`config.mk`:
```
export PLATFORM = ihp-sg13g2
export DESIGN_NAME = spatz_vlsu_addrgen
export DESIGN_NICKNAME = d
export VERILOG_FILES = /design/src/rtl/spatz_vlsu_addrgen.sv
export SDC_FILE = /design/constraint.sdc
export NUM_CORES = 1
export LEC_CHECK = 0
export BUFFER_PORTS_ARGS = -buffer_cell sg13g2_buf_1
export CORE_ASPECT_RATIO = 0.9
export CORE_MARGIN = 20
export CORE_UTILIZATION = 50
export CTS_CLUSTER_SIZE = 5
export DETAILED_ROUTE_END_ITERATION = 10
export HOLD_SLACK_MARGIN = 0.05
export PLACE_DENSITY = 0.79
export SETUP_SLACK_MARGIN = 0.4
export SLEW_MARGIN = 10
export SYNTH_ARGS = -nofsm -noshare
export SYNTH_HDL_FRONTEND = slang
export SYNTH_SLANG_ARGS = --single-unit
```
`constraint.sdc`:
```
create_clock -name clk_i -period 3.5 [get_ports clk_i]
set_input_delay 0.175 -clock clk_i [delete_from_list [all_inputs] [get_ports clk_i]]
set_output_delay 0.175 -clock clk_i [all_outputs]
set_load 0.03 [all_outputs]
```
`src/rtl/spatz_vlsu_addrgen.sv`:
```
// -----------------------------------------------------------------------------
// spatz_vlsu_addrgen
//
// Address/request generator for the Spatz vector load/store unit. Takes one
// decoded VLE/VSE/VLSE operation at a time and turns it into a stream of
// ELEN-wide memory requests. Each operation ends with a one-cycle
// done/exception pulse back to the controller.
//
// Ports
//   clk_i, rst_ni               clock, asynchronous active-low reset
//   req_valid_i / req_ready_o   operation handshake (ready only while idle)
//   req_id_i                    instruction ID
//   req_base_i, req_stride_i    base byte address, byte stride (strided only)
//   req_strided_i               1 = strided, 0 = unit-stride
//   req_is_load_i               1 = load, 0 = store
//   req_ew_i                    element width, log2 bytes (0..3)
//   req_vl_i, req_vstart_i      vector length, start element
//   mem_valid_o / mem_ready_i   memory request handshake
//   mem_addr_o, mem_we_o        request address, write enable
//   mem_strb_o, mem_size_o      byte strobes, log2 access bytes
//   mem_last_o, mem_id_o        last beat of the operation, instruction ID
//   done_valid_o, done_id_o     one-cycle completion pulse and its ID
//   done_exc_o                  operation rejected (no or partial traffic)
//   busy_o                      an operation is in flight
//
// Configuration
//   SPATZ_LSU_STRIDED_EN        define to build the strided path; without it
//                               every strided request completes with an
//                               exception and issues no memory traffic.
//
// All mem_* and done_* outputs come straight from flops; req_ready_o and
// busy_o decode the state register.
// -----------------------------------------------------------------------------
module spatz_vlsu_addrgen #(
    parameter int unsigned ELEN    = 32,
    parameter int unsigned MAXVL   = 256,
    parameter int unsigned IdWidth = 2,
    parameter int unsigned VlWidth = $clog2(MAXVL + 1)
) (
    input  logic               clk_i,
    input  logic               rst_ni,
    input  logic               req_valid_i,
    output logic               req_ready_o,
    input  logic [IdWidth-1:0] req_id_i,
    input  logic [31:0]        req_base_i,
    input  logic [31:0]        req_stride_i,
    input  logic               req_strided_i,
    input  logic               req_is_load_i,
    input  logic [1:0]         req_ew_i,
    input  logic [VlWidth-1:0] req_vl_i,
    input  logic [VlWidth-1:0] req_vstart_i,
    output logic               mem_valid_o,
    input  logic               mem_ready_i,
    output logic [31:0]        mem_addr_o,
    output logic               mem_we_o,
    output logic [ELEN/8-1:0]  mem_strb_o,
    output logic [1:0]         mem_size_o,
    output logic               mem_last_o,
    output logic [IdWidth-1:0] mem_id_o,
    output logic               done_valid_o,
    output logic [IdWidth-1:0] done_id_o,
    output logic               done_exc_o,
    output logic               busy_o
);

    localparam int unsigned ELENB = ELEN / 8;
    localparam int unsigned OffW  = $clog2(ELENB);

`ifdef SPATZ_LSU_STRIDED_EN
    localparam bit StridedEn = 1'b1;
`else
    localparam bit StridedEn = 1'b0;
`endif

    typedef enum logic [1:0] {IDLE, ISSUE, DONE} state_e;

    // Everything needed to present one beat and to advance past it.
    typedef struct packed {
        logic [31:0]        addr;
        logic [ELENB-1:0]   strb;
        logic [1:0]         size;
        logic               last;
        logic               misaligned;
        logic [31:0]        adv;    // bytes to add to cur_addr after the beat
        logic [VlWidth-1:0] elems;  // elements consumed by the beat
    } beat_t;

    // Low address bits that must be zero for an element of width ew.
    function automatic logic [OffW-1:0] low_mask(input logic [1:0] ew);
        logic [OffW-1:0] m;
        m = '0;
        for (int unsigned i = 0; i < OffW; i++) m[i] = (i < 32'(ew));
        return m;
    endfunction

    function automatic beat_t calc_beat(input logic [31:0]        addr,
                                        input logic [VlWidth-1:0] rem,
                                        input logic [1:0]         ew,
                                        input logic               strided,
                                        input logic [31:0]        stride);
        beat_t       b;
        int unsigned off;
        int unsigned esz;
        int unsigned rem_bytes;
        int unsigned avail;
        int unsigned nbytes;
        b         = '0;
        off       = 32'(addr[OffW-1:0]);
        esz       = 32'd1 << ew;
        rem_bytes = 32'(rem) << ew;
        avail     = ELENB - off;
        if (strided) begin
            b.addr = addr;
            for (int unsigned i = 0; i < ELENB; i++) b.strb[i] = (i >= off) && (i < off + esz);
            b.size       = ew;
            b.last       = (rem == VlWidth'(1));
            b.misaligned = |(addr[OffW-1:0] & low_mask(ew));
            b.adv        = stride;
            b.elems      = VlWidth'(1);
        end else begin
            // Fill the rest of the current word, or stop early on the tail.
            nbytes = (rem_bytes < avail) ? rem_bytes : avail;
            b.addr = {addr[31:OffW], OffW'(0)};
            for (int unsigned i = 0; i < ELENB; i++) b.strb[i] = (i >= off) && (i < off + nbytes);
            b.size  = 2'(OffW);
            b.last  = (rem_bytes <= avail);
            b.adv   = nbytes;
            b.elems = VlWidth'(nbytes >> ew);
        end
        return b;
    endfunction

    state_e             state_q, state_d;
    logic [31:0]        cur_addr_q, cur_addr_d;
    logic [31:0]        stride_q, stride_d;
    logic [31:0]        adv_q, adv_d;
    logic [VlWidth-1:0] remaining_q, remaining_d;
    logic [VlWidth-1:0] elems_q, elems_d;
    logic [1:0]         ew_q, ew_d;
    logic               strided_q, strided_d;

    logic               mem_valid_d, mem_we_d, mem_last_d;
    logic [31:0]        mem_addr_d;
    logic [ELENB-1:0]   mem_strb_d;
    logic [1:0]         mem_size_d;
    logic [IdWidth-1:0] mem_id_d, done_id_d;
    logic               done_valid_d, done_exc_d;

    logic               load_beat, finish, finish_exc, reject;
    logic [31:0]        beat_addr, beat_stride;
    logic [VlWidth-1:0] beat_rem;
    logic [1:0]         beat_ew;
    logic               beat_strided;
    beat_t              beat;

    assign req_ready_o = (state_q == IDLE);
    assign busy_o      = (state_q != IDLE);

    always_comb begin
        // NOTE: every signal written here gets a default first, so no branch
        // leaves one unassigned and no latch is inferred.
        state_d      = state_q;
        cur_addr_d   = cur_addr_q;
        stride_d     = stride_q;
        adv_d        = adv_q;
        remaining_d  = remaining_q;
        elems_d      = elems_q;
        ew_d         = ew_q;
        strided_d    = strided_q;
        mem_valid_d  = mem_valid_o;
        mem_we_d     = mem_we_o;
        mem_last_d   = mem_last_o;
        mem_addr_d   = mem_addr_o;
        mem_strb_d   = mem_strb_o;
        mem_size_d   = mem_size_o;
        mem_id_d     = mem_id_o;
        done_id_d    = done_id_o;
        done_valid_d = 1'b0;
        done_exc_d   = 1'b0;
        load_beat    = 1'b0;
        finish       = 1'b0;
        finish_exc   = 1'b0;
        reject       = 1'b0;
        beat_addr    = cur_addr_q;
        beat_rem     = remaining_q;
        beat_ew      = ew_q;
        beat_strided = strided_q;
        beat_stride  = stride_q;

        unique case (state_q)
            IDLE: begin
                if (req_valid_i) begin
                    ew_d      = req_ew_i;
                    stride_d  = req_stride_i;
                    strided_d = StridedEn && req_strided_i;
                    mem_we_d  = !req_is_load_i;
                    mem_id_d  = req_id_i;
                    if (strided_d) cur_addr_d = req_base_i + req_stride_i * 32'(req_vstart_i);
                    else           cur_addr_d = req_base_i + (32'(req_vstart_i) << req_ew_i);
                    remaining_d = req_vl_i - req_vstart_i;
                    reject = (req_strided_i && !StridedEn) || (32'(req_ew_i) > OffW)
                             || |(req_base_i[OffW-1:0] & low_mask(req_ew_i));
                    if (reject) begin
                        finish     = 1'b1;
                        finish_exc = 1'b1;
                    end else if (req_vstart_i >= req_vl_i) begin
                        finish = 1'b1;
                    end else begin
                        load_beat    = 1'b1;
                        beat_addr    = cur_addr_d;
                        beat_rem     = remaining_d;
                        beat_ew      = req_ew_i;
                        beat_strided = strided_d;
                        beat_stride  = req_stride_i;
                    end
                end
            end
            ISSUE: begin
                if (mem_valid_o && mem_ready_i) begin
                    if (mem_last_o) begin
                        finish = 1'b1;
                    end else begin
                        cur_addr_d  = cur_addr_q + adv_q;
                        remaining_d = remaining_q - elems_q;
                        load_beat   = 1'b1;
                        beat_addr   = cur_addr_d;
                        beat_rem    = remaining_d;
                    end
                end
            end
            DONE:    state_d = IDLE;
            default: state_d = IDLE;
        endcase

        // Next beat is prepared here so the outputs are registered; a
        // misaligned strided element ends the operation instead of issuing.
        beat = calc_beat(beat_addr, beat_rem, beat_ew, beat_strided, beat_stride);
        if (load_beat && beat.misaligned) begin
            finish     = 1'b1;
            finish_exc = 1'b1;
        end else if (load_beat) begin
            state_d     = ISSUE;
            mem_valid_d = 1'b1;
            mem_addr_d  = beat.addr;
            mem_strb_d  = beat.strb;
            mem_size_d  = beat.size;
            mem_last_d  = beat.last;
            adv_d       = beat.adv;
            elems_d     = beat.elems;
        end

        if (finish) begin
            state_d      = DONE;
            mem_valid_d  = 1'b0;
            mem_last_d   = 1'b0;
            done_valid_d = 1'b1;
            done_exc_d   = finish_exc;
            done_id_d    = mem_id_d;
        end
    end

    always_ff @(posedge clk_i or negedge rst_ni) begin
        if (!rst_ni) begin
            state_q      <= IDLE;
            cur_addr_q   <= '0;
            stride_q     <= '0;
            adv_q        <= '0;
            remaining_q  <= '0;
            elems_q      <= '0;
            ew_q         <= '0;
            strided_q    <= 1'b0;
            mem_valid_o  <= 1'b0;
            mem_we_o     <= 1'b0;
            mem_last_o   <= 1'b0;
            mem_addr_o   <= '0;
            mem_strb_o   <= '0;
            mem_size_o   <= '0;
            mem_id_o     <= '0;
            done_valid_o <= 1'b0;
            done_id_o    <= '0;
            done_exc_o   <= 1'b0;
        end else begin
            // NOTE: non-blocking assignments so every register samples the
            // pre-edge values, independent of statement order.
            state_q      <= state_d;
            cur_addr_q   <= cur_addr_d;
            stride_q     <= stride_d;
            adv_q        <= adv_d;
            remaining_q  <= remaining_d;
            elems_q      <= elems_d;
            ew_q         <= ew_d;
            strided_q    <= strided_d;
            mem_valid_o  <= mem_valid_d;
            mem_we_o     <= mem_we_d;
            mem_last_o   <= mem_last_d;
            mem_addr_o   <= mem_addr_d;
            mem_strb_o   <= mem_strb_d;
            mem_size_o   <= mem_size_d;
            mem_id_o     <= mem_id_d;
            done_valid_o <= done_valid_d;
            done_id_o    <= done_id_d;
            done_exc_o   <= done_exc_d;
        end
    end

endmodule

```
==> results.md <==
* Via count at slightly above 8,000
* Endpoints failing setup at 0
* Top-Level Pins at approximately 140
* Least-Margin Pin Slew at ~0.49 ns
* HPWL Detailed at 26.66 mm
* Routability Congestion at 0.5269
* Critical Path End Type: flop
* Sequential fraction of design power at 47.7%
* Unrepaired setup endpoints after global routing: no
* # clock sinks at 95
* Critical Path AT at 3.01 ns
* GRT Overall Usage at 10.01%
* Die area at 44,360 sq um
* Pins Over Slew Limit at 0
* Startpoint types: input port
* FF+latch count, synth at 95
* Fin crit share at between 80% and 90%
* Total Nets Final at 1,322
* Effective utilization at floorplan at 51.05%
* Final hold violations at 0
* Status: complete, but fails checks
* Worst slew margin at 80.40%
* Mapped cell area at between 10,000 and 15,000 sq um
* Share of cells above drive strength 1 at 2.034%
* Fraction of power spent switching nets at approximately 31%
* Worst-path fanout max at 8
* N_taps at 0
* Int Power at 3.268 mW
* Core Area at 28,500 sq um
* Sequential cell area fraction in the yosys report at 31.99%
* Initial antenna violation count at 0
* DR vias/cell at 6.740
* First-pass GRT wire length at ~53 mm
* Failing checks: max-fanout violations
* Vias in the first global route at 8,152
* Root Driver: buf_8
* Number of distinct library cells after synthesis at 35
* Most frequent cells in the layout: buf_1 (198), o21ai_1 (138), nand2_1 (111)
* Leading area contributor after synthesis: dfrbpq_1
* Max Root-Sink Buffers at 2
* Combinational cell fraction of total power at 30.8%
* TritonCTS clock tree: done
* Net Sw Power at roughly 1.5 mW
* Leak at between 800 and 900 nW
* Max-fanout violation count at 1
* Clock-pin slew on the worst setup and hold paths at 0.03 ns
* Yosys warns at 1
* Maximum VDD drop at 0.005031 V
* Most common cell after layout, fill and taps aside: buf_1
* Post-Synthesis Cells at 1,118
* Final setup TNS at 0 ns
* Routed len/inst at 27.29 um
* Hold Crit Class: in -> reg
* Placed cell area at 15,130 sq um
* Max Freq at 352.7 MHz
* Post-route cell area at 15,900 sq um
* Routed wl Metal3 at 14.53 mm
* Routed wire length at ~34 mm
* Routed wl Metal4 at 1.904 mm
* Post-synthesis average cell area at between 10 and 15 sq um
* Power Density at 299.0 nW/um^2
* Area share of the leading cell type in the synthesized netlist at 31.99%
* Total gr overflow at 0
* IO Port Bufs at around 110
* Pre-Repair DR Iteration Count at 5
* Largest net degree at the start of global routing at 17
* Crit path required time at 3.67 ns
* CTS H-tree depth at 4
* Period minus WS final at 2.835 ns
* Clock power share at 21.5%
* # diodes at 0
* DRT iter0 DRCs at 478
* Die Ht at 201.8 um
* WL Metal2 at around 17 mm
* DRC Markers at 0
* Die Wd at ~220 um
* CTS Buf Count at 17
* Max Cap Viol at 0
* CP Class: in -> reg
* Setup Skew at 0.007082 ns
* Routed Antenna Nets at 0
* Area growth syn-to-layout at 9.290%
* Top cells by area, synth: dfrbpq_1 (32%), o21ai_1 (8.6%), nand2_1 (5.5%), xnor2_1 (5.3%), a21oi_1 (5.0%)
* Row cnt at 42
* Worst-Skew Late Latency at 0.30 ns
-- sequential cells by signal, summed over array words and instances, names as in the netlist, 2 cells and up --
name         count
cur_addr_q      32
mem_addr_o      30
remaining_q      9
mem_strb_o       4
adv_q            3
elems_q          3
done_id_o        2
ew_q             2
mem_id_o         2
state_q          2
-- synth_stat cells, drive strengths merged --
library cell and number:
a21o 29, a21oi 83, a221oi 23, a22oi 40, and2 24, and3 9, and4 6, buf 109
dfrbpq 95, inv 63, mux2 30, mux4 5, nand2 111, nand2b 26, nand3 47, nand3b 6
nand4 19, nor2 98, nor2b 22, nor3 27, nor4 13, o21ai 138, or2 13, or3 5
or4 2, tielo 1, xnor2 53, xor2 21
-- through the flow --
step                util (%)  worst slack (ns)  power (mW)  instances  hold WS [ns]
floorplan                  -             1.274       3.313       1120        0.2572
global placement       53.09            0.5410       3.686       1210        0.2708
detailed placement     53.09            0.4359       3.723       1210        0.2781
CTS                    55.79            0.7387       4.759       1229       0.06926
global route           55.79            0.4623       4.990       1229       0.06809
finish                 55.79            0.6651       4.755       1229       0.08771
-- layout make-up --
type / instances / area (sq um)
fill: 1653 / 12600
multi-input combinational: 850 / 8666
sequential: 95 / 4654
timing repair buffer: 200 / 1462
clock buffer: 17 / 749.3
inverter: 63 / 342.9
tie: 3 / 21.77
clock inverter: 1 / 5.443
-- kinds of logic after synthesis --
logic type             count (synthesis)  synth area share [%]
AND/OR/NAND/NOR                      428                 25.40
other                                  1               0.04989
XOR/XNOR                              74                 7.383
flip-flops                            95                 31.99
buffers and inverters                172                 8.406
AO/OA/AOI/OAI                        313                 21.72
multiplexers                          35                 5.051
-- per-layer routing --
| layer | vias to the layer above | track usage, % | share of wire (%) |
|---|---|---|---|
| Metal1 | 4145 | - | - |
| Metal2 | 3791 | 24.93 | 50 |
| Metal3 | 331 | 15.77 | 43 |
| Metal4 | 16 | 0.2754 | 5.7 |
| Metal5 | - | 0.05486 | 0.55 |
-- power groups by stage --
stage               clock network, mW  logic, mW  registers (mW)
floorplan                           0      0.948            2.36
global placement                    0       1.42            2.27
detailed placement                  0       1.45            2.27
CTS                              1.03       1.46            2.27
global route                     1.07       1.61            2.31
finish                           1.02       1.46            2.27
-- worst paths after layout --
check | start | end | slack [ns] | depth (start not counted)
max | req_vstart_i[0] | mem_strb_o[0]$_DFFE_PN0P_ | 0.67 | 15
min reg2reg | mem_addr_o[5]$_DFFE_PN0P_ | mem_addr_o[5]$_DFFE_PN0P_ | 0.28 | 2
min | req_id_i[1] | mem_id_o[1]$_DFF_PN0_ | 0.09 | 2
max in group asynchronous | rst_ni | cur_addr_q[26]$_DFFE_PN0P_ | 2.47 | 4
max reg2reg | mem_valid_o$_DFFE_PN0P_ | mem_strb_o[0]$_DFFE_PN0P_ | 0.77 | 14
min in group asynchronous | rst_ni | done_valid_o$_DFF_PN0_ | 0.21 | 1
-- critical path, stage by stage --
cell	delay (ns)
buf_1	0.14
nor2b_2	0.14
a221oi_1	0.30
o21ai_1	0.21
a21o_2	0.19
a21o_1	0.18
buf_1	0.16
o21ai_1	0.20
a21oi_2	0.11
or3_1	0.16
a221oi_1	0.22
nand4_1	0.48
buf_1	0.17
o21ai_1	0.12
o21ai_1	0.06
-- timing repair --
item	4_1_cts	5_1_grt
gates resized for setup	0	0
endpoints found under the hold margin	1	0
setup buffers	0	0
hold buffers	1	0
No activity file was read; power rests on OpenSTA's default activity.
